This design was run with a modified .lib file in place of the original IHP SG13G2 PDK's. Gate delays, capacitances and power were changed (see the excerpt below), so these are not the results of the original IHP SG13G2. The PDK's .lef, .gds and wire RC files are unchanged.

==> config.mk <==
export PLATFORM = ihp-sg13g2
export DESIGN_NAME = seq_div32
export DESIGN_NICKNAME = d
export VERILOG_FILES = /design/src/rtl/div_pkg.sv /design/src/rtl/div_step.sv /design/src/rtl/seq_div32.sv
export SDC_FILE = /design/constraint.sdc
export NUM_CORES = 1
export LEC_CHECK = 0
export BUFFER_PORTS_ARGS = -buffer_cell sg13g2_buf_2
export CAP_MARGIN = 40
export CORE_MARGIN = 17
export CORE_UTILIZATION = 50
export CTS_BUF_LIST = sg13g2_buf_4 sg13g2_buf_8 sg13g2_buf_16
export DETAILED_ROUTE_END_ITERATION = 7
export LIB_FILES = /design/modified/sg13g2_stdcell_typ_1p20V_25C.lib
export MAX_ROUTING_LAYER = Metal4
export PLACE_DENSITY = 0.71
export SETUP_SLACK_MARGIN = 0.3
export SYNTH_ARGS = -nofsm -noshare
export SYNTH_HDL_FRONTEND = slang
export SYNTH_SLANG_ARGS = --single-unit
==> constraint.sdc <==
create_clock -name clk -period 3.5 [get_ports clk]
set_clock_uncertainty 0.05 [all_clocks]
set_input_delay 0.7 -clock clk [delete_from_list [all_inputs] [get_ports clk]]
set_output_delay 0.7 -clock clk [all_outputs]
set_load 0.01 [all_outputs]
==> src/rtl/div_pkg.sv <==
// Shared definitions for the sequential restoring divider (seq_div32).
//   DIV_WIDTH : default operand/quotient/remainder width
//   CNT_W     : iteration counter width for DIV_WIDTH
//   DZ_QUO    : quotient reported when the divisor is zero
//   state_t   : divider FSM state encoding (IDLE, CALC, FIX, DONE)
package div_pkg;

    localparam int DIV_WIDTH = 32;
    localparam int CNT_W     = $clog2(DIV_WIDTH);

    localparam logic [DIV_WIDTH-1:0] DZ_QUO = '1;

    typedef logic [1:0] state_t;

    localparam state_t IDLE = 2'd0;
    localparam state_t CALC = 2'd1;
    localparam state_t FIX  = 2'd2;
    localparam state_t DONE = 2'd3;

endpackage

==> src/rtl/div_step.sv <==
// One combinational iteration of restoring division.
// Ports:
//   r      in   WIDTH  partial remainder before this step
//   q      in   WIDTH  dividend/quotient shift register before this step
//   d      in   WIDTH  divisor
//   r_next out  WIDTH  partial remainder after this step
//   q_next out  WIDTH  quotient shift register after this step
// The remainder shifts left taking the dividend MSB, a WIDTH+1-bit ripple
// subtract of the divisor is tried, and its sign bit selects keep/restore.
module div_step
    import div_pkg::*;
#(
    parameter int WIDTH = DIV_WIDTH
) (
    input  logic [WIDTH-1:0] r,
    input  logic [WIDTH-1:0] q,
    input  logic [WIDTH-1:0] d,
    output logic [WIDTH-1:0] r_next,
    output logic [WIDTH-1:0] q_next
);

    logic [WIDTH:0] pr;
    logic [WIDTH:0] dd;
    logic [WIDTH:0] t;
    logic           neg;

    // The shifted remainder may reach 2*D-1, so it needs one extra bit.
    assign pr = {r, q[WIDTH-1]};
    assign dd = {1'b0, d};

    always_comb begin
        logic borrow;
        borrow = 1'b0;
        t      = '0;
        for (int unsigned i = 0; i < WIDTH + 1; i++) begin
            t[i]   = pr[i] ^ dd[i] ^ borrow;
            borrow = (~pr[i] & dd[i]) | (~(pr[i] ^ dd[i]) & borrow);
        end
    end

    assign neg = t[WIDTH];

    // On restore pr < D < 2^WIDTH, so dropping pr[WIDTH] loses nothing.
    assign r_next = neg ? pr[WIDTH-1:0] : t[WIDTH-1:0];
    assign q_next = {q[WIDTH-2:0], ~neg};

endmodule

==> src/rtl/seq_div32.sv <==
// Multi-cycle restoring divider: quo/rem of A / B, one trial subtraction
// per clock, with a start/busy/done handshake.
// Configuration macro: SIGNED_DIV_EN (two's-complement signed division,
// truncating toward zero; undefined = unsigned only, V tied low).
// Ports:
//   clk    in   1      clock, all state on rising edge
//   rst    in   1      synchronous active-high reset
//   start  in   1      request, accepted only in IDLE
//   A      in   WIDTH  dividend, sampled on the accepting edge
//   B      in   WIDTH  divisor, sampled on the accepting edge
//   busy   out  1      high from accept until DONE exits
//   done   out  1      one-cycle pulse, results valid
//   quo    out  WIDTH  quotient, held until the next result
//   rem    out  WIDTH  remainder, held until the next result
//   DZ     out  1      divide-by-zero flag
//   V      out  1      signed overflow flag (most-negative / -1)
module seq_div32
    import div_pkg::*;
#(
    parameter int WIDTH = DIV_WIDTH
) (
    input  logic             clk,
    input  logic             rst,
    input  logic             start,
    input  logic [WIDTH-1:0] A,
    input  logic [WIDTH-1:0] B,
    output logic             busy,
    output logic             done,
    output logic [WIDTH-1:0] quo,
    output logic [WIDTH-1:0] rem,
    output logic             DZ,
    output logic             V
);

    localparam int             CW   = (WIDTH > 1) ? $clog2(WIDTH) : 1;
    localparam logic [CW-1:0]  LAST = CW'(WIDTH - 1);

    state_t           state;
    logic [CW-1:0]    cnt;
    logic [WIDTH-1:0] r_q;
    logic [WIDTH-1:0] q_q;
    logic [WIDTH-1:0] d_q;
    logic             dz_q;

    logic [WIDTH-1:0] step_r;
    logic [WIDTH-1:0] step_q;

    logic [WIDTH-1:0] a_mag;
    logic [WIDTH-1:0] b_mag;

`ifdef SIGNED_DIV_EN
    logic a_neg;
    logic b_neg;
    logic ovf_in;
    logic neg_quo;
    logic neg_rem;
    logic ovf_q;

    assign a_neg  = A[WIDTH-1];
    assign b_neg  = B[WIDTH-1];
    // The most-negative value negates to itself, which is exactly its
    // unsigned magnitude, so no special case is needed here.
    assign a_mag  = a_neg ? -A : A;
    assign b_mag  = b_neg ? -B : B;
    assign ovf_in = (A == {1'b1, {(WIDTH-1){1'b0}}}) && (B == '1);
`else
    assign a_mag = A;
    assign b_mag = B;
    assign V     = 1'b0;
`endif

    div_step #(
        .WIDTH (WIDTH)
    ) u_step (
        .r      (r_q),
        .q      (q_q),
        .d      (d_q),
        .r_next (step_r),
        .q_next (step_q)
    );

    assign busy = (state != IDLE);
    assign done = (state == DONE);

    always_ff @(posedge clk) begin
        if (rst) begin
            state <= IDLE;
            cnt   <= '0;
            r_q   <= '0;
            q_q   <= '0;
            d_q   <= '0;
            dz_q  <= 1'b0;
            quo   <= '0;
            rem   <= '0;
            DZ    <= 1'b0;
`ifdef SIGNED_DIV_EN
            neg_quo <= 1'b0;
            neg_rem <= 1'b0;
            ovf_q   <= 1'b0;
            V       <= 1'b0;
`endif
        end else begin
            case (state)
                IDLE: begin
                    if (start) begin
                        r_q  <= '0;
                        d_q  <= b_mag;
                        cnt  <= '0;
                        dz_q <= (B == '0);
`ifdef SIGNED_DIV_EN
                        neg_quo <= a_neg ^ b_neg;
                        neg_rem <= a_neg;
                        ovf_q   <= ovf_in;
`endif
                        // Divide-by-zero reports the raw dividend as the
                        // remainder, so keep A unmodified and skip CALC.
                        if (B == '0) begin
                            q_q   <= A;
                            state <= FIX;
                        end else begin
                            q_q   <= a_mag;
                            state <= CALC;
                        end
                    end
                end
                CALC: begin
                    r_q <= step_r;
                    q_q <= step_q;
                    cnt <= cnt + 1'b1;
                    if (cnt == LAST) begin
                        state <= FIX;
                    end
                end
                FIX: begin
                    if (dz_q) begin
                        quo <= '1;
                        rem <= q_q;
                        DZ  <= 1'b1;
`ifdef SIGNED_DIV_EN
                        V   <= 1'b0;
`endif
                    end else begin
`ifdef SIGNED_DIV_EN
                        quo <= neg_quo ? -q_q : q_q;
                        rem <= neg_rem ? -r_q : r_q;
                        V   <= ovf_q;
`else
                        quo <= q_q;
                        rem <= r_q;
`endif
                        DZ  <= 1'b0;
                    end
                    state <= DONE;
                end
                DONE: begin
                    state <= IDLE;
                end
                default: begin
                    state <= IDLE;
                end
            endcase
        end
    end

endmodule
==> ihp-sg13g2_excerpts/config.mk <==
# From ihp-sg13g2/config.mk (excerpt)
# The design's config.mk overrides what is set with ?=.
export DONT_USE_CELLS += \
sg13g2_lgcp_1 \
sg13g2_sighold \
sg13g2_slgcp_1 \
sg13g2_dfrbp_2
export CORE_MARGIN ?= 17.5
export PLACE_DENSITY ?= 0.65
export MIN_ROUTING_LAYER    ?= Metal2
export MAX_ROUTING_LAYER    ?= Metal5
==> ihp-sg13g2_excerpts/tech.lef <==
# From ihp-sg13g2/lef/sg13g2_tech.lef (excerpt)
LAYER Metal2
  TYPE ROUTING ;
  DIRECTION VERTICAL ;
  PITCH 0.48 ;
  WIDTH 0.20 ;
END Metal2
LAYER Metal3
  TYPE ROUTING ;
  DIRECTION HORIZONTAL ;
  PITCH 0.42 ;
  WIDTH 0.20 ;
END Metal3
LAYER Metal4
  TYPE ROUTING ;
  DIRECTION VERTICAL ;
  PITCH 0.48 ;
  WIDTH 0.20 ;
END Metal4
LAYER Metal5
  TYPE ROUTING ;
  DIRECTION HORIZONTAL ;
  PITCH 0.42 ;
  WIDTH 0.20 ;
END Metal5
# From ihp-sg13g2/lef/sg13g2_stdcell.lef (excerpt)
SITE CoreSite
  CLASS CORE ;
  SIZE 0.48 BY 3.78 ;
END CoreSite
==> ihp-sg13g2_excerpts/setRC.tcl <==
# From ihp-sg13g2/setRC.tcl (excerpt)
# kohm/um and pF/um, for estimates until the routed wires are extracted.
set_layer_rc -layer Metal2 -resistance 2.53519E-03 -capacitance 1.69121E-04
set_layer_rc -layer Metal3 -resistance 1.54329E-03 -capacitance 1.82832E-04
set_layer_rc -layer Metal4 -resistance 6.31424E-04 -capacitance 1.66454E-04
set_layer_rc -layer Metal5 -resistance 6.84051E-04 -capacitance 8.57431E-05
set_wire_rc -signal -resistance 2.07259E-03 -capacitance 1.73072E-04
set_wire_rc -clock -resistance 2.48603E-03 -capacitance 1.44812E-04
==> ihp-sg13g2_excerpts/modified/cells.lib <==
/* Modified .lib (not the original IHP SG13G2 values) */
/* An excerpt, not the whole library; the values are the modified ones that the flow read. It holds,
   for a selection of cell families, the type with the most total area after synthesis of run 1.
   Some cells of the worst setup path after layout of run 1 are included. Delay tables are given for
   some arcs of that path, cut to the rows and columns near its slews and loads. Where several
   tables fit an arc's edges, the slowest sets its delay; tables that set no delay on this path are
   left out. The other tables are samples, cut to their first index points. Everything else is left
   out. */
/* /design/modified/sg13g2_stdcell_typ_1p20V_25C.lib (modified) */
library (sg13g2_stdcell_typ_1p20V_25C) {
  delay_model : table_lookup;
  capacitive_load_unit (1,pf);
  leakage_power_unit : "1pW";
  time_unit : "1ns";
  voltage_unit : "1V";
  nom_voltage : 1.2;
  power_lut_template (POWER_7x7ds1) {
    variable_1 : input_transition_time;
    variable_2 : total_output_net_capacitance;
  }
  lu_table_template (TIMING_DELAY_7x7ds1) {
    variable_1 : input_net_transition;
    variable_2 : total_output_net_capacitance;
  }
  power_lut_template (passive_POWER_7x1ds1) {
    variable_1 : input_transition_time;
  }
  cell (sg13g2_a21oi_1) {
    area : 9.072;
    cell_leakage_power : 92.7264;
    pin (Y) {
      direction : "output";
      function : "!((A1*A2)+B1)";
    }
    pin (A1) {
      direction : "input";
      capacitance : 0.00349615;
    }
    pin (A2) {
      direction : "input";
      capacitance : 0.00353741;
    }
    pin (B1) {
      direction : "input";
      capacitance : 0.00333882;
    }
  }
  cell (sg13g2_a221oi_1) {
    area : 14.5152;
    pin (Y) {
      direction : "output";
      function : "!((A1*A2)+(B1*B2)+C1)";
      timing () {
        related_pin : "A2";
        timing_sense : negative_unate;
        timing_type : combinational;
        when : "(A1 * B1 * !B2 * !C1)";
        cell_rise (TIMING_DELAY_7x7ds1) {
          index_1 ("0.0966, 0.174, 0.3294");
          index_2 ("0.001, 0.0234, 0.039");
          values ( \
            "0.104222, 0.244862, 0.341068", \
            "0.118615, 0.261255, 0.357615", \
            "0.140159, 0.290877, 0.388365" \
          );
        }
      }
    }
    pin (A1) {
      direction : "input";
      capacitance : 0.0034412;
    }
    pin (A2) {
      direction : "input";
      capacitance : 0.00348287;
    }
    pin (B1) {
      direction : "input";
      capacitance : 0.00339245;
    }
    pin (B2) {
      direction : "input";
      capacitance : 0.00350388;
    }
    pin (C1) {
      direction : "input";
      capacitance : 0.00331284;
    }
  }
  cell (sg13g2_and2_1) {
    area : 9.072;
    cell_leakage_power : 118.345;
    pin (X) {
      direction : "output";
      function : "(A*B)";
      timing () {
        related_pin : "A";
        timing_sense : positive_unate;
        timing_type : combinational;
        cell_rise (TIMING_DELAY_7x7ds1) {
          index_1 ("0.0186, 0.0966, 0.174");
          index_2 ("0.001, 0.0234, 0.039");
          values ( \
            "0.0483972, 0.0986099, 0.130513", \
            "0.0718957, 0.122819, 0.154667", \
            "0.087316, 0.138842, 0.170855" \
          );
        }
      }
    }
    pin (A) {
      direction : "input";
      capacitance : 0.00233916;
    }
    pin (B) {
      direction : "input";
      capacitance : 0.00233323;
    }
  }
  cell (sg13g2_buf_1) {
    area : 7.2576;
    cell_leakage_power : 61.7775;
    pin (X) {
      direction : "output";
      function : "A";
      timing () {
        related_pin : "A";
        timing_sense : positive_unate;
        timing_type : combinational;
        cell_rise (TIMING_DELAY_7x7ds1) {
          index_1 ("0.0186, 0.0966, 0.174, 0.3294");
          index_2 ("0.0234, 0.039, 0.0648, 0.108");
          values ( \
            "0.0807205, 0.111224, 0.161573, 0.245678", \
            "0.10446, 0.135012, 0.185283, 0.269517", \
            "0.119545, 0.15004, 0.200395, 0.284516", \
            "0.141893, 0.17233, 0.222458, 0.30648" \
          );
        }
      }
    }
    pin (A) {
      direction : "input";
      capacitance : 0.00248973;
    }
  }
  cell (sg13g2_dfrbpq_1) {
    area : 48.9888;
    cell_leakage_power : 321.625;
    pin (Q) {
      direction : "output";
      function : "IQ";
      timing () {
        related_pin : "CLK";
        timing_sense : non_unate;
        timing_type : rising_edge;
        cell_fall (TIMING_DELAY_7x7ds1) {
          index_1 ("0.0186, 0.0966");
          index_2 ("0.001, 0.0234, 0.039");
          values ( \
            "0.126514, 0.171477, 0.199859", \
            "0.157353, 0.202419, 0.230914" \
          );
        }
      }
    }
    pin (CLK) {
      direction : "input";
      capacitance : 0.00243732;
      internal_power () {
        rise_power (passive_POWER_7x1ds1) {
          index_1 ("0.0186, 0.0966");
          values ( \
            "0.0102735, 0.00991427" \
          );
        }
      }
    }
    pin (D) {
      direction : "input";
      capacitance : 0.00124927;
    }
    pin (RESET_B) {
      direction : "input";
      capacitance : 0.00447626;
    }
    ff (IQ,IQN) {
      clear : "RESET_B'";
      clocked_on : "CLK";
      next_state : "D";
    }
  }
  cell (sg13g2_inv_1) {
    area : 5.4432;
    cell_leakage_power : 29.6115;
    pin (Y) {
      direction : "output";
      function : "!(A)";
      timing () {
        related_pin : "A";
        timing_sense : negative_unate;
        timing_type : combinational;
        cell_rise (TIMING_DELAY_7x7ds1) {
          index_1 ("0.0186, 0.0966");
          index_2 ("0.001, 0.0234");
          values ( \
            "0.0133671, 0.055183", \
            "0.0258917, 0.0827964" \
          );
        }
      }
    }
    pin (A) {
      direction : "input";
      capacitance : 0.00338359;
    }
  }
  cell (sg13g2_mux2_1) {
    area : 18.144;
    cell_leakage_power : 105.926;
    pin (X) {
      direction : "output";
      function : "(!S*A0)+(S*A1)";
      timing () {
        related_pin : "A0";
        timing_sense : positive_unate;
        timing_type : combinational;
        cell_rise (TIMING_DELAY_7x7ds1) {
          index_1 ("0.0186, 0.0966, 0.174");
          index_2 ("0.001, 0.0234");
          values ( \
            "0.0762072, 0.144328", \
            "0.110464, 0.178905", \
            "0.133775, 0.203078" \
          );
        }
      }
    }
    pin (A0) {
      direction : "input";
      capacitance : 0.00244688;
    }
    pin (A1) {
      direction : "input";
      capacitance : 0.00253846;
    }
    pin (S) {
      direction : "input";
      capacitance : 0.00444427;
    }
  }
  cell (sg13g2_nand4_1) {
    area : 10.8864;
    cell_leakage_power : 65.016;
    pin (Y) {
      direction : "output";
      function : "!(A*B*C*D)";
      timing () {
        related_pin : "C";
        timing_sense : negative_unate;
        timing_type : combinational;
        cell_fall (TIMING_DELAY_7x7ds1) {
          index_1 ("0.0186, 0.0966");
          index_2 ("0.001, 0.0234");
          values ( \
            "0.0712707, 0.231403", \
            "0.094356, 0.258392" \
          );
        }
      }
      internal_power () {
        related_pin : "D";
        rise_power (POWER_7x7ds1) {
          index_1 ("0.0186, 0.0966, 0.174");
          index_2 ("0.001, 0.0234, 0.039");
          values ( \
            "0.00213608, 0.00210176, 0.00209932", \
            "0.00195102, 0.00202562, 0.00197895", \
            "0.00197173, 0.00197468, 0.00199785" \
          );
        }
      }
    }
    pin (A) {
      direction : "input";
      capacitance : 0.003072;
    }
    pin (B) {
      direction : "input";
      capacitance : 0.00322106;
    }
    pin (C) {
      direction : "input";
      capacitance : 0.0032411;
    }
    pin (D) {
      direction : "input";
      capacitance : 0.00320929;
    }
  }
  cell (sg13g2_nor2_1) {
    area : 7.2576;
    cell_leakage_power : 71.3142;
    pin (Y) {
      direction : "output";
      function : "!(A+B)";
      internal_power () {
        related_pin : "B";
        rise_power (POWER_7x7ds1) {
          index_1 ("0.0186, 0.0966");
          index_2 ("0.001, 0.0234");
          values ( \
            "0.00212556, 0.00252312", \
            "0.00204618, 0.0022821" \
          );
        }
      }
    }
    pin (A) {
      direction : "input";
      capacitance : 0.00343597;
    }
    pin (B) {
      direction : "input";
      capacitance : 0.00329854;
    }
  }
  cell (sg13g2_nor4_2) {
    area : 21.7728;
    pin (Y) {
      direction : "output";
      function : "!(A+B+C+D)";
      timing () {
        related_pin : "C";
        timing_sense : negative_unate;
        timing_type : combinational;
        cell_rise (TIMING_DELAY_7x7ds1) {
          index_1 ("0.0186, 0.0966");
          index_2 ("0.001, 0.0468, 0.078");
          values ( \
            "0.0823406, 0.329855, 0.495853", \
            "0.103649, 0.353366, 0.519866" \
          );
        }
      }
    }
    pin (A) {
      direction : "input";
      capacitance : 0.00650753;
    }
    pin (B) {
      direction : "input";
      capacitance : 0.00646039;
    }
    pin (C) {
      direction : "input";
      capacitance : 0.00640943;
    }
    pin (D) {
      direction : "input";
      capacitance : 0.00625339;
    }
  }
  cell (sg13g2_o21ai_1) {
    area : 9.072;
    cell_leakage_power : 55.7216;
    pin (Y) {
      direction : "output";
      function : "!((A1+A2)*B1)";
      timing () {
        related_pin : "A1";
        timing_sense : negative_unate;
        timing_type : combinational;
        cell_rise (TIMING_DELAY_7x7ds1) {
          index_1 ("0.0186, 0.0966");
          index_2 ("0.001, 0.0234");
          values ( \
            "0.0474575, 0.158775", \
            "0.0676973, 0.181783" \
          );
        }
      }
    }
    pin (A1) {
      direction : "input";
      capacitance : 0.00293325;
    }
    pin (A2) {
      direction : "input";
      capacitance : 0.00290632;
    }
    pin (B1) {
      direction : "input";
      capacitance : 0.00279238;
    }
  }
  cell (sg13g2_or3_1) {
    area : 12.7008;
    pin (X) {
      direction : "output";
      function : "(A+B+C)";
      timing () {
        related_pin : "A";
        timing_sense : positive_unate;
        timing_type : combinational;
        cell_rise (TIMING_DELAY_7x7ds1) {
          index_1 ("0.0186, 0.0966, 0.174");
          index_2 ("0.0234, 0.039");
          values ( \
            "0.149383, 0.198775", \
            "0.196029, 0.245376", \
            "0.228674, 0.277978" \
          );
        }
      }
    }
    pin (A) {
      direction : "input";
      capacitance : 0.00207538;
    }
    pin (B) {
      direction : "input";
      capacitance : 0.0020221;
    }
    pin (C) {
      direction : "input";
      capacitance : 0.00192246;
    }
  }
  cell (sg13g2_or4_1) {
    area : 14.5152;
    cell_leakage_power : 76.9476;
    pin (X) {
      direction : "output";
      function : "(A+B+C+D)";
    }
    pin (A) {
      direction : "input";
      capacitance : 0.00207028;
    }
    pin (B) {
      direction : "input";
      capacitance : 0.00199772;
    }
    pin (C) {
      direction : "input";
      capacitance : 0.00197151;
    }
    pin (D) {
      direction : "input";
      capacitance : 0.00190583;
    }
  }
  cell (sg13g2_tiehi) {
    area : 7.2576;
    cell_leakage_power : 30.775;
    pin (L_HI) {
      direction : "output";
      function : "1";
    }
  }
  cell (sg13g2_xnor2_1) {
    area : 14.5152;
    cell_leakage_power : 81.8021;
    pin (Y) {
      direction : "output";
      function : "!(A^B)";
      timing () {
        related_pin : "A";
        timing_sense : non_unate;
        timing_type : combinational;
        cell_rise (TIMING_DELAY_7x7ds1) {
          index_1 ("0.0186, 0.0966, 0.174");
          index_2 ("0.001, 0.0234");
          values ( \
            "0.0576599, 0.1976", \
            "0.0868541, 0.231698", \
            "0.10499, 0.261149" \
          );
        }
      }
    }
    pin (A) {
      direction : "input";
      capacitance : 0.0059591;
    }
    pin (B) {
      direction : "input";
      capacitance : 0.00539361;
    }
  }
}
The following results are with the modified .lib, not the original.
### The excerpt's cells in the synthesized netlist of run 1

Instances and area
* dfrbpq_1: number 169, area 8279.1 um^2
* nor2_1: number 230, area 1669.2 um^2
* nand4_1: number 92, area 1001.5 um^2
* buf_1: number 137, area 994.3 um^2
* a21oi_1: number 93, area 843.7 um^2
* mux2_1: number 39, area 707.6 um^2
* o21ai_1: number 69, area 626.0 um^2
* xnor2_1: number 19, area 275.8 um^2
* inv_1: number 48, area 261.3 um^2
* and2_1: number 27, area 244.9 um^2
* a221oi_1: number 12, area 174.2 um^2
* or4_1: number 3, area 43.5 um^2
* or3_1: number 3, area 38.1 um^2
* nor4_2: number 1, area 21.8 um^2
* tiehi: number 1, area 7.3 um^2
* other types (19): number 501, area 4679.8 um^2
* all cells: number 1444, area 19868.1 um^2

### Slew, load and delay along the final worst setup path of run 1

With extracted wires. A load is pins plus wire; the timer also models wire resistance, so a delay can differ from the table's value at that load.

* path kind: reg2reg
* clock arrival at the launching flip-flop: 0.2601 ns

Arcs
* dfrbpq_1: arc CLK->Q, edge in and out rise->fall, wire delay to the input 0.0000 ns, input transition 0.0180 ns, load 0.0351 pF, arc delay 0.1919 ns, output arrival 0.4521 ns
* nor2b_2: arc B_N->Y, edge in and out fall->fall, wire delay to the input 0.0010 ns, input transition 0.0927 ns, load 0.0196 pF, arc delay 0.1166 ns, output arrival 0.5698 ns
* nor4_2: arc C->Y, edge in and out fall->rise, wire delay to the input 0.0001 ns, input transition 0.0442 ns, load 0.0150 pF, arc delay 0.1653 ns, output arrival 0.7352 ns
* a221oi_1: arc B1->Y, edge in and out rise->fall, wire delay to the input 0.0001 ns, input transition 0.1626 ns, load 0.0232 pF, arc delay 0.1492 ns, output arrival 0.8845 ns
* or4_1: arc A->X, edge in and out fall->fall, wire delay to the input 0.0006 ns, input transition 0.1238 ns, load 0.0106 pF, arc delay 0.2896 ns, output arrival 1.1746 ns
* nand2_1: arc B->Y, edge in and out fall->rise, wire delay to the input 0.0002 ns, input transition 0.0732 ns, load 0.0088 pF, arc delay 0.0638 ns, output arrival 1.2386 ns
* nand4_1: arc C->Y, edge in and out rise->fall, wire delay to the input 0.0000 ns, input transition 0.0506 ns, load 0.0100 pF, arc delay 0.1457 ns, output arrival 1.3844 ns
* nand4_1: arc C->Y, edge in and out fall->rise, wire delay to the input 0.0001 ns, input transition 0.1474 ns, load 0.0087 pF, arc delay 0.0962 ns, output arrival 1.4807 ns
* nand3_1: arc B->Y, edge in and out rise->fall, wire delay to the input 0.0001 ns, input transition 0.0699 ns, load 0.0207 pF, arc delay 0.1745 ns, output arrival 1.6553 ns
* a221oi_1: arc A2->Y, edge in and out fall->rise, wire delay to the input 0.0003 ns, input transition 0.1737 ns, load 0.0077 pF, arc delay 0.1612 ns, output arrival 1.8168 ns
* or3_1: arc A->X, edge in and out rise->rise, wire delay to the input 0.0000 ns, input transition 0.1154 ns, load 0.0364 pF, arc delay 0.2447 ns, output arrival 2.0615 ns
* buf_1: arc A->X, edge in and out rise->rise, wire delay to the input 0.0000 ns, input transition 0.1735 ns, load 0.0429 pF, arc delay 0.1569 ns, output arrival 2.2185 ns
* buf_1: arc A->X, edge in and out rise->rise, wire delay to the input 0.0004 ns, input transition 0.1263 ns, load 0.0414 pF, arc delay 0.1447 ns, output arrival 2.3637 ns
* buf_1: arc A->X, edge in and out rise->rise, wire delay to the input 0.0010 ns, input transition 0.1217 ns, load 0.0387 pF, arc delay 0.1392 ns, output arrival 2.5038 ns
* nand4_1: arc D->Y, edge in and out rise->fall, wire delay to the input 0.0001 ns, input transition 0.1141 ns, load 0.0049 pF, arc delay 0.1300 ns, output arrival 2.6339 ns
* nand4_1: arc D->Y, edge in and out fall->rise, wire delay to the input 0.0000 ns, input transition 0.0925 ns, load 0.0015 pF, arc delay 0.0609 ns, output arrival 2.6949 ns

* arrival time: 2.6949 ns
* data required time: 3.6119 ns
* slack: 0.9170 ns

The following results are with the modified .lib, not the original.
==> metrics.md, run 1 <==
| Metric | Value |
|---|---|
| Number of vias per cell | `~6` |
| CP Data Required Time | `~3.6 ns` |
| Final Max Slew Viols | `0` |
| Final count of hold timing violations | `0` |
| Post-DP HPWL | `around 35000 um` |
| Die Wd | `~230 um` |
| Row count | `52` |
| Crit path time final | `roughly 2.6 ns` |
| GR Overflow Total | `0` |
| Diodes inserted | `0` |
| Worst R2R End | `r_q[1]$_SDFFE_PP0P_` |
| Max Fclk | `~390 MHz` |
| Initial Util | `between 50% and 60%` |
| Final Cycle Share | `approximately three quarters` |
| Synthesis Warnings | `1` |
| Initial antenna violation count | `0` |
| Max-fanout violation count | `1` |
| Initial drt markers | `about 670` |
| Avg Inst Size Synth | `13.8 sq um` |
| Synthesis-to-finish area growth | `19.6%` |
| Final ANT Viol Nets | `0` |
| Post-synth design cell area | `between 15000 and 20000 sq um` |
| R2R setup slack | `a little over 0.9 ns` |
| Hold Path Class | `flip-flop to flip-flop` |
| CTS buffer count | `49` |
| Mapped Cells | `1444` |
| Max stage delay on crit path | `0.29 ns` |
| R2R Path Start | `r_q[13]$_SDFFE_PP0P_` |
| Leakage dissipation | `between 500 and 600 nW` |
| CP most frequent cell | `nand4_1` |
| Share of layout cells above drive strength 1 | `slightly above 10%` |
| H-tree depth | `5` |
| Worst path slowest cell | `or4_1` |
| Routed len/inst | `around 25 um` |
| Skew-Pair Late Insertion Delay | `0.26 ns` |
| CORE AREA | `39100 sq um` |
| WP data arrival | `roughly 2.7 ns` |
| CTS max path bufs | `3` |
| Peak supply drop | `just under 6 mV` |
| CP Class | `flip-flop to flip-flop` |
| Layout Nets | `roughly 1900` |
| Crit Path Max Fanout | `8` |
| Sequential share of the synthesized area | `a little over two fifths` |
| Cells after DPL | `~1700` |
| Crit-path cells | `nor2b_2 -> nor4_2 -> a221oi_1 -> or4_1 -> nand2_1 -> nand4_1 -> nand4_1 -> nand3_1 -> a221oi_1 -> or3_1 -> buf_1 -> buf_1 -> buf_1 -> nand4_1 -> nand4_1` |
| Top Ports | `around 140` |
| Drt pass-1 iters | `5` |
| Vias | `11100` |
| Violated checks | `fanout limit` |
| Worst r2r path cells | `15` |
| Hold Startpoint | `DZ$_SDFFE_PP0P_` |
| Synth unique cells | `34` |
| Die area | `around 54000 sq um` |
| # Taps | `0` |
| Post_cts resized | `0` |
| CTS Hold Bufs | `0` |
| Endpoint type of the worst setup path | `flip-flop` |
| Metal2 Wirelength | `between 20000 and 25000 um` |
| Setup TNS | `0 ns` |
| Total power density per cell area | `about 270 nW/um^2` |
| Tot Pwr | `~0.0065 W` |
| Total track usage | `~15%` |
| Relative slew slack | `between 80% and 90%` |
| Largest net degree at the start of global routing | `17` |
| Post-route DRC violation count | `0` |
| Final setup vio count | `0` |
| Metal3 wire length | `19600 um` |
| Die Y-Extent | `233 um` |
| Root Driver | `buf_8` |
| CP Launch Type | `flip-flop` |
| Number of max-cap violations | `0` |
| Post-CTS setup buffers | `0` |
| Drt total wl | `around 45000 um` |
| # fillers | `roughly 2200` |
| Finished Layout Cells | `around 1800` |
| Worst Hold Endpoint | `DZ$_SDFFE_PP0P_` |
| RD Place Congestion | `~0.63` |
| Yosys reg bits | `approximately 170` |
| Hold Path Stages | `2` |
| Routed length on Metal4 | `~2100 um` |
| Vias in the first global route | `approximately 11000` |
| Clock sinks | `approximately 170` |
| Least-Margin Pin Slew | `0.395 ns` |
| CTS tree | `done` |
| RSZ-0062 raised after global routing | `false` |
| Most used DFF post-synth | `dfrbpq_1` |
| Worst-path clk slew | `approximately 0.02 ns` |
| I/O Buffers | `between 100 and 150` |
| Status | `finished with violations` |
| First-pass GRT wire length | `~70000 um` |
-- stage by stage --
stage	setup slack [ns]	utilization (%)	cell area (sq um)	hold slack (ns)
after CTS	0.968	60.8	23800	0.189
final	0.917	60.8	23800	0.187
after global routing	0.720	60.8	23800	0.217
after global placement	1.10	56.8	22200	0.183
after detailed placement	0.980	56.8	22200	0.185
after floorplan	1.63	-	21100	0.187
-- state kept, by name, indices dropped and copies added (netlist names) --
signal / count
dz_q: 1
d_q: 32
r_q: 32
rem: 32
cnt: 5
DZ: 1
q_q: 32
state: 2
quo: 32
-- worst max path at each step --
stage / from / end / slack [ns] / cells after the start
after global routing: r_q[13]$_SDFFE_PP0P_ / r_q[1]$_SDFFE_PP0P_ / 0.72 / 15
after global placement: r_q[13]$_SDFFE_PP0P_ / r_q[1]$_SDFFE_PP0P_ / 1.10 / 15
after detailed placement: d_q[15]$_SDFFE_PP0P_ / r_q[3]$_SDFFE_PP0P_ / 0.98 / 15
after CTS: r_q[13]$_SDFFE_PP0P_ / r_q[4]$_SDFFE_PP0P_ / 0.97 / 15
after floorplan: d_q[15]$_SDFFE_PP0P_ / r_q[0]$_SDFFE_PP0P_ / 1.63 / 15
final: r_q[13]$_SDFFE_PP0P_ / r_q[1]$_SDFFE_PP0P_ / 0.92 / 15
-- per-layer routing --
metal	track usage, %	vias to the layer above	part of all wire [%]
Metal5	-	-	0
Metal2	27.4	5055	52
Metal4	0.216	0	4.7
Metal3	16.7	318	44
Metal1	-	5709	-
-- placed cells by master (no fill, tap or decap), drive strengths merged --
cell    netlist  layout
a21o          6       6
a21oi        93      93
a221oi       12      12
a22oi        36      36
and2         27      27
and3          4       4
and4          3       3
buf         152     333
dfrbpq      169     169
inv          48      57
mux2         39      39
nand2       134     134
nand2b       28      28
nand3        16      16
nand3b        7       7
nand4        92      92
nor2        230     230
nor2b        29      29
nor3        146     146
nor4         64      64
o21ai        69      69
or2           3       3
or3           3       3
or4           3       3
tiehi         1     169
tielo         1       1
xnor2        19      19
xor2         10      10
-- cells in the mapped netlist, types with 12 or more instances --
| master | n | area, sq um |
|---|---|---|
| a21oi_1 | 93 | 844 |
| a221oi_1 | 12 | 174 |
| a22oi_1 | 36 | 391 |
| and2_1 | 27 | 245 |
| buf_1 | 137 | 994 |
| dfrbpq_1 | 169 | 8280 |
| inv_1 | 48 | 261 |
| mux2_1 | 39 | 708 |
| nand2_1 | 134 | 973 |
| nand2b_1 | 28 | 254 |
| nand3_1 | 16 | 145 |
| nand4_1 | 92 | 1000 |
| nor2_1 | 230 | 1670 |
| nor2b_1 | 28 | 254 |
| nor3_1 | 145 | 1320 |
| nor4_1 | 63 | 686 |
| o21ai_1 | 69 | 626 |
| xnor2_1 | 19 | 276 |
-- area by class of cell --
type                    count  area, sq um  area share, %
tie cells                 170         1230           5.19
clock inverters             9         49.0          0.206
inverters                  48          261           1.10
flip-flops and latches    169         8280           34.9
multi-input cells        1073        10100           42.6
repair buffers            284         2300           9.69
clock buffers              49         1500           6.33
-- where the power goes --
| group | internal (W) | switching [W] |
|---|---|---|
| logic | 0.000529 | 0.00109 |
| clock network | 0.00138 | 0.000666 |
| registers | 0.00270 | 0.000151 |
| total | 0.00461 | 0.00191 |
-- critical path, delay by kind of cell, from the launching register on --
family          cells  cell delay [ns]
simple gates       10             1.49
flops               1             0.19
compound gates      2             0.31
buf+inv             3             0.44
-- kinds of logic (layout without fill, tap and decap cells) --
| group | Yosys count | after routing | share of synthesized area [%] |
|---|---|---|---|
| buffers and inverters | 200 | 390 | 7.30 |
| AND/OR/NAND/NOR | 789 | 789 | 34.7 |
| multiplexers | 39 | 39 | 3.56 |
| other | 2 | 170 | 0.0731 |
| XOR/XNOR | 29 | 29 | 2.12 |
| flip-flops | 169 | 169 | 41.7 |
| AO/OA/AOI/OAI | 216 | 216 | 10.6 |
Power figures use the tool's default switching activity.
==> inputs of run 2 (changes only) <==
--- a/config.mk
+++ b/config.mk
@@ -5,6 +5,7 @@
 export SDC_FILE = /design/constraint.sdc
 export NUM_CORES = 1
 export LEC_CHECK = 0
+export ABC_AREA = 1
 export BUFFER_PORTS_ARGS = -buffer_cell sg13g2_buf_2
 export CAP_MARGIN = 40
 export CORE_MARGIN = 17
@@ -13,7 +14,7 @@
 export DETAILED_ROUTE_END_ITERATION = 7
 export LIB_FILES = /design/modified/sg13g2_stdcell_typ_1p20V_25C.lib
 export MAX_ROUTING_LAYER = Metal4
-export PLACE_DENSITY = 0.71
+export PLACE_DENSITY = 0.74
 export SETUP_SLACK_MARGIN = 0.3
 export SYNTH_ARGS = -nofsm -noshare
 export SYNTH_HDL_FRONTEND = slang
==> constraint.sdc (replaced) <==
create_clock -name clk -period 2.3 [get_ports clk]
set_clock_uncertainty 0.05 [all_clocks]
set_input_delay 0.46 -clock clk [delete_from_list [all_inputs] [get_ports clk]]
set_output_delay 0.46 -clock clk [all_outputs]
set_load 0.01 [all_outputs]
The following results are with the modified .lib, not the original.
==> metrics.md, run 2 <==
| Metric | Value |
|---|---|
| Final count of hold timing violations | `0 (unchanged)` |
| CP Data Required Time | `2.40 ns (-1.21 ns)` |
| Die Wd | `224 um (-4.2%)` |
| Root Driver | `buf_8` |
| Metal3 wire length | `17000 um (-13%)` |
| Final Cycle Share | `130% (+56 points)` |
| RD Place Congestion | `0.668 (+5.6%)` |
| Worst path slowest cell | `dfrbpq_2` |
| Die Y-Extent | `224 um (-4.2%)` |
| Least-Margin Pin Slew | `0.376 ns (-0.0196 ns)` |
| CTS Hold Bufs | `0 (unchanged)` |
| Final Max Slew Viols | `0 (unchanged)` |
| Synth top cells by count | `a21oi_1 (210), o21ai_1 (197), dfrbpq_1 (169), inv_1 (130), nand2_1 (118)` |
| Largest net degree at the start of global routing | `17 (unchanged)` |
| Clock sinks | `169 (unchanged)` |
| Synthesis Warnings | `1 (unchanged)` |
| Synthesis-to-finish area growth | `26.6%` |
| Drt pass-1 iters | `5 (unchanged)` |
| CP Launch Type | `flip-flop` |
| Avg Inst Size Synth | `14.9 sq um (+8.6%)` |
| Total power density per cell area | `481 nW/um^2 (+75%)` |
| Sequential share of the synthesized area | `46.1% (+4.4 points)` |
| Violated checks | `fanout limit, setup timing` |
| Initial antenna violation count | `0 (unchanged)` |
| Finished Layout Cells | `1705 (-5.4%)` |
| Post-DP Area | `20900 sq um (-5.7%)` |
| Layout Nets | `1765 (-5.2%)` |
| GR Overflow Total | `0 (unchanged)` |
| Cell with the most instances after synthesis | `a21oi_1` |
| Vias | `9245 (-17%)` |
| Setup ws final | `-0.689 ns (-1.61 ns)` |
| Worst path bufs/invs | `3 (unchanged)` |
| Synth area leaders | `dfrbpq_1 (46%), a21oi_1 (11%), o21ai_1 (10%)` |
| Routed len/inst | `22.5 um (-9.6%)` |
| # Taps | `0 (unchanged)` |
| Vias in the first global route | `9458 (-14%)` |
| Yosys reg bits | `169 (unchanged)` |
| Top Ports | `135 (unchanged)` |
| FF+latch area | `8290 sq um (+0.13%)` |
| Die area | `50000 sq um (-8.3%)` |
| Post-synth design cell area | `18000 sq um (-9.6%)` |
| Synth unique cells | `26 (-24%)` |
| Cells after DPL | `1629 (-6.6%)` |
| Drt total wl | `38400 um (-14%)` |
| CORE AREA | `35000 sq um (-10%)` |
| Share of layout cells above drive strength 1 | `21.3% (+11 points)` |
| Crit path time final | `2.99 ns (+0.406 ns)` |
| Library cell occupying the most area in the post-synthesis netlist | `dfrbpq_1` |
| Max stage delay on crit path | `0.17 ns (-0.12 ns)` |
| Endpoint type of the worst setup path | `flip-flop` |
| WP data arrival | `3.09 ns (+0.40 ns)` |
| Max-fanout violation count | `1 (unchanged)` |
| CTS buffer count | `49 (unchanged)` |
| CTS max path bufs | `3 (unchanged)` |
| CTS tree | `done` |
| Most frequent cells in the layout | `a21oi_1 (209), buf_1 (202), o21ai_1 (197), tiehi (169), dfrbpq_1 (163)` |
| Peak supply drop | `10.1 mV (+73%)` |
| Diodes inserted | `0 (unchanged)` |
| # fillers | `1780 (-18%)` |
| Worst-path clk slew | `0.02 ns (about the same)` |
| Most used DFF post-synth | `dfrbpq_1` |
| Initial Util | `51.3% (+0.40 points)` |
| Number of max-cap violations | `0 (unchanged)` |
| Pre-CTS WS | `-0.625 ns (-1.61 ns)` |
| RSZ-0062 raised after global routing | `true` |
| Initial drt markers | `544 (-19%)` |
| I/O Buffers | `133 (unchanged)` |
| Critical path's top delay family | `compound AO/OA/AOI/OAI gates` |
| Max Fclk | `335 MHz (-14%)` |
| CP Class | `flip-flop to flip-flop` |
| Metal2 Wirelength | `20000 um (-14%)` |
| Relative slew slack | `85.0% (+0.78 points)` |
| Status | `finished with violations` |
| Row count | `49 (-5.8%)` |
| Routed length on Metal4 | `1450 um (-31%)` |
| CP most frequent cell | `o21ai_1` |
| Hold Path Class | `flip-flop to flip-flop` |
| Final ANT Viol Nets | `0 (unchanged)` |
| Leakage dissipation | `510 nW (-15%)` |
| Post-DP HPWL | `30700 um (-13%)` |
| Final setup vio count | `33 (+33)` |
| Commonest non-fill, non-tap cell in the layout | `a21oi_1` |
| H-tree depth | `5 (unchanged)` |
| Total track usage | `14.1% (-0.80 points)` |
| Final instance area | `22700 sq um (-4.3%)` |
| Layout Utilization | `64.9% (+4.1 points)` |
| Post-route DRC violation count | `0 (unchanged)` |
| Top cell type's share of synthesized area | `46.1% (+4.4 points)` |
| Skew-Pair Late Insertion Delay | `0.25 ns (about the same)` |
| Area of the multi-input gates | `7370 sq um (-27%)` |
| First-pass GRT wire length | `61300 um (-13%)` |
| Crit Path Max Fanout | `8 (unchanged)` |
| Final hold slack | `0.184 ns (-0.00282 ns)` |
| Mapped Cells | `1202 (-17%)` |
| Number of vias per cell | `5.42 (-12%)` |
## run 2: cell types whose count changed in the layout (fill, tap and decap cells not counted), sizes merged, moves of 39 or more
cell   change
nor3     -143
buf       +68
nor2     -123
inv      +125
a21oi    +168
mux2      -39
o21ai    +128
nor4      -61
nand4     -85
## run 2: layout make-up
cell class | instances | area share [%]
Clock inverter | 9 | 0.215
Sequential cell | 169 | 36.5
Timing Repair Buffer | 352 | 13.5
Clock buffer | 49 | 6.62
Inverter | 173 | 5.39
Multi-Input combinational cell | 783 | 32.4
Tie cell | 170 | 5.43
## run 2: worst paths after layout
kind                                     startpoint                    to  slack [ns]  depth (start not counted)
worst min-delay path            cnt[4]$_SDFFE_PP0P_   cnt[4]$_SDFFE_PP0P_        0.18                          2
worst min register to register  cnt[4]$_SDFFE_PP0P_   cnt[4]$_SDFFE_PP0P_        0.18                          2
worst max-delay path            r_q[0]$_SDFFE_PP0P_  r_q[13]$_SDFFE_PP0P_       -0.69                         40
worst max register to register  r_q[0]$_SDFFE_PP0P_  r_q[13]$_SDFFE_PP0P_       -0.69                         40
## run 2: per-layer routing
metal	global-route usage (%)	part of all wire [%]	up-vias
Metal3	16.3	44	242
Metal5	-	0	-
Metal4	0.139	3.8	0
Metal2	25.4	52	4108
Metal1	-	-	4895
## run 2: cells by family after synthesis
group / after synthesis / share of synthesized area, %
buf+inv: 248 / 12.8
other cells: 2 / 0.0808
simple gates: 292 / 13.7
xor+xnor: 31 / 2.51
compound gates: 460 / 24.8
flops: 169 / 46.1
## run 2: report_power, final
part | internal (W) | switching [W]
sequential | 0.00428 | 0.000303
clock | 0.00210 | 0.000968
combinational | 0.00140 | 0.00189
total | 0.00777 | 0.00316
## run 2: per-stage QoR
stage                     total power [W]  setup TNS (ns)
after floorplan                   0.00683          -11.98
after global placement            0.00751          -18.16
after detailed placement          0.00759          -19.73
after CTS                          0.0107          -20.40
after global routing               0.0115          -31.45
final                              0.0109          -21.98
## run 2: worst min-delay path, delay by kind of cell, from the launching register on
| family | cells | cell delay, ns |
|---|---|---|
| AOI/OAI and AO/OA | 1 | 0.04 |
| DFF | 1 | 0.13 |
| buffers and inverters | 1 | 0.03 |
## run 2: repair_timing
| item | in CTS | in global routing |
|---|---|---|
| setup buffers | 3 | 15 |
| setup endpoints to repair | 33 | 33 |
| resized for setup | 4 | 11 |
| cloned | 0 | 0 |
| pin swaps | 4 | 7 |
==> inputs of run 3 (changes only) <==
--- a/config.mk
+++ b/config.mk
@@ -9,12 +9,13 @@
 export BUFFER_PORTS_ARGS = -buffer_cell sg13g2_buf_2
 export CAP_MARGIN = 40
 export CORE_MARGIN = 17
-export CORE_UTILIZATION = 50
+export CORE_UTILIZATION = 45
 export CTS_BUF_LIST = sg13g2_buf_4 sg13g2_buf_8 sg13g2_buf_16
 export DETAILED_ROUTE_END_ITERATION = 7
 export LIB_FILES = /design/modified/sg13g2_stdcell_typ_1p20V_25C.lib
 export MAX_ROUTING_LAYER = Metal4
-export PLACE_DENSITY = 0.74
+export PLACE_DENSITY = 0.68
+export REMOVE_ABC_BUFFERS = 1
 export SETUP_SLACK_MARGIN = 0.3
 export SYNTH_ARGS = -nofsm -noshare
 export SYNTH_HDL_FRONTEND = slang
The following results are with the modified .lib, not the original.
==> metrics.md, run 3 (synthesis results as in run 2) <==
| Metric | Value |
|---|---|
| Status | `finished with violations` |
| Violated checks | `fanout limit, setup timing` |
| RSZ-0062 raised after global routing | `true` |
| CP most frequent cell | `o21ai_1` |
| Die Wd | `234 um (+4.6%)` |
| Crit Path Max Fanout | `8 (unchanged)` |
| Largest net degree at the start of global routing | `17 (unchanged)` |
| Final Max Slew Viols | `0 (unchanged)` |
| Post-DP Area | `20800 sq um (-0.86%)` |
| Post-route DRC violation count | `0 (unchanged)` |
| CP Data Required Time | `2.40 ns (about the same)` |
| CTS max path bufs | `3 (unchanged)` |
| Commonest non-fill, non-tap cell in the layout | `a21oi_1` |
| Die area | `54600 sq um (+9.4%)` |
| Hold Path Class | `flip-flop to flip-flop` |
| Root Driver | `buf_8` |
| I/O Buffers | `133 (unchanged)` |
| Clock power frac | `28.7% (+0.6 points)` |
| P_int | `0.00761 W (-2.1%)` |
| Clock sinks | `169 (unchanged)` |
| Initial antenna violation count | `0 (unchanged)` |
| RD Place Congestion | `0.638 (-4.5%)` |
| Total power density per cell area | `476 nW/um^2 (-1.0%)` |
| Critical path's top delay family | `compound AO/OA/AOI/OAI gates` |
| # Taps | `0 (unchanged)` |
| CP Launch Type | `flip-flop` |
| Metal3 wire length | `17300 um (+1.9%)` |
| Crit path time final | `2.90 ns (-0.0870 ns)` |
| Least-Margin Pin Slew | `0.403 ns (+0.0277 ns)` |
| WP data arrival | `3.01 ns (-0.08 ns)` |
| Finished Layout Cells | `1693 (-0.70%)` |
| Number of vias per cell | `5.28 (-2.7%)` |
| Setup ws final | `-0.602 ns (+0.0870 ns)` |
| Hold Path Stages | `2 (unchanged)` |
| Relative slew slack | `83.9% (-1.1 points)` |
| Metal2 Wirelength | `21000 um (+5.0%)` |
| Cells after DPL | `1614 (-0.92%)` |
| CP Class | `flip-flop to flip-flop` |
| Layout Nets | `1753 (-0.68%)` |
| Endpoint type of the worst setup path | `flip-flop` |
| GR Overflow Total | `0 (unchanged)` |
| Final Cycle Share | `126% (-3.8 points)` |
| Final instance area | `22600 sq um (-0.67%)` |
| Comb power frac | `28.9% (-1.2 points)` |
| Worst path depth | `39 (-2.5%)` |
| Leakage dissipation | `638 nW (+25%)` |
| Initial drt markers | `390 (-28%)` |
| CTS buffer count | `49 (unchanged)` |
| Final ANT Viol Nets | `0 (unchanged)` |
| CTS tree | `done` |
| Row count | `52 (+6.1%)` |
| First-pass GRT wire length | `59900 um (-2.3%)` |
| CORE AREA | `39200 sq um (+12%)` |
| Die Y-Extent | `234 um (+4.6%)` |
| H-tree depth | `5 (unchanged)` |
| CTS Hold Bufs | `0 (unchanged)` |
| Sw Share | `29.2% (+0.29 points)` |
| R2R setup slack | `-0.60 ns (+0.09 ns)` |
| Post-DP HPWL | `30600 um (about the same)` |
| Most frequent cells in the layout | `a21oi_1 (205), o21ai_1 (197), buf_1 (192), tiehi (169), dfrbpq_1 (163)` |
| Sequential share of power | `42.4% (+0.5 points)` |
| Diodes inserted | `0 (unchanged)` |
| Worst path slowest cell | `dfrbpq_2` |
| Max Fclk | `345 MHz (+3.0%)` |
| Worst path bufs/invs | `2 (-1)` |
| Skew-Pair Late Insertion Delay | `0.26 ns (about the same)` |
| Routed len/inst | `22.9 um (+1.7%)` |
| Routed length on Metal4 | `507 um (-65%)` |
| Max stage delay on crit path | `0.17 ns (about the same)` |
| Initial Util | `45.9% (-5.4 points)` |
| Number of max-cap violations | `0 (unchanged)` |
| Drt total wl | `38800 um (+0.99%)` |
| Vias | `8935 (-3.4%)` |
| Share of layout cells above drive strength 1 | `21.6% (+0.27 points)` |
| # fillers | `2221 (+25%)` |
| Worst r2r path cells | `39 (-2.5%)` |
| Top Ports | `135 (unchanged)` |
| Worst-path clk slew | `0.02 ns (about the same)` |
| Max-fanout violation count | `1 (unchanged)` |
| Drt pass-1 iters | `4 (-1)` |
| Total track usage | `12.8% (-1.3 points)` |
| Synthesis-to-finish area growth | `25.8%` |
| Vias in the first global route | `9224 (-2.5%)` |
| Final count of hold timing violations | `0 (unchanged)` |
| Switching pwr | `0.00314 W (-0.68%)` |
| Final setup vio count | `33 (unchanged)` |
| Peak supply drop | `8.75 mV (-13%)` |
run 3: final timing paths:
kind | startpoint | end
setup / recovery | r_q[0]$_SDFFE_PP0P_ | r_q[26]$_SDFFE_PP0P_
hold / removal | cnt[4]$_SDFFE_PP0P_ | cnt[4]$_SDFFE_PP0P_
setup reg to reg | r_q[0]$_SDFFE_PP0P_ | r_q[26]$_SDFFE_PP0P_
hold reg to reg | cnt[4]$_SDFFE_PP0P_ | cnt[4]$_SDFFE_PP0P_
run 3: repair_timing:
item | in CTS | in global routing
endpoints found under the setup margin | 33 | 33
pin swaps | 4 | 6
setup buffers | 7 | 14
resized for setup | 6 | 13
run 3: area by class of cell:
class                   count  area (sq um)  share of cell area (%)
flip-flops and latches    169          8290                    36.7
repair buffers            340          2890                    12.8
inverters                 173          1220                    5.41
tie cells                 170          1230                    5.46
clock buffers              49          1500                    6.66
clock inverters             9          49.0                   0.217
multi-input cells         783          7400                    32.7
run 3: worst reg2reg max path: cells and delay by family (launching register included):
family | cells | stage delay (ns)
compound gates | 34 | 2.20
buf+inv | 2 | 0.15
flops | 1 | 0.17
simple gates | 3 | 0.24
run 3: layer usage:
| layer | global-route usage (%) | vias to the layer above | share of wire (%) |
|---|---|---|---|
| Metal1 | - | 4864 | - |
| Metal2 | 22.4 | 3969 | 54 |
| Metal3 | 15.4 | 102 | 45 |
| Metal4 | 0 | 0 | 1.3 |
| Metal5 | - | - | 0 |
run 3: power groups by stage:
stage	Sequential (W)	Combinational, W	Clock, W
after floorplan	0.00455	0.00170	0
after global placement	0.00457	0.00276	0
after detailed placement	0.00458	0.00282	0
after CTS	0.00456	0.00289	0.00313
after global routing	0.00460	0.00342	0.00325
final	0.00456	0.00310	0.00309
run 3: through the flow:
step | setup slack (ns) | utilization (%) | hold WS, ns | power, W | setup TNS, ns
finish | -0.602 | 57.7 | 0.184 | 0.0108 | -18.64
global placement | -0.510 | 53.0 | 0.172 | 0.00733 | -16.10
detailed placement | -0.593 | 53.0 | 0.175 | 0.00740 | -18.30
CTS | -0.555 | 57.2 | 0.180 | 0.0106 | -17.33
global route | -0.802 | 57.7 | 0.186 | 0.0113 | -25.19
floorplan | -0.629 | - | 0.165 | 0.00625 | -40.81
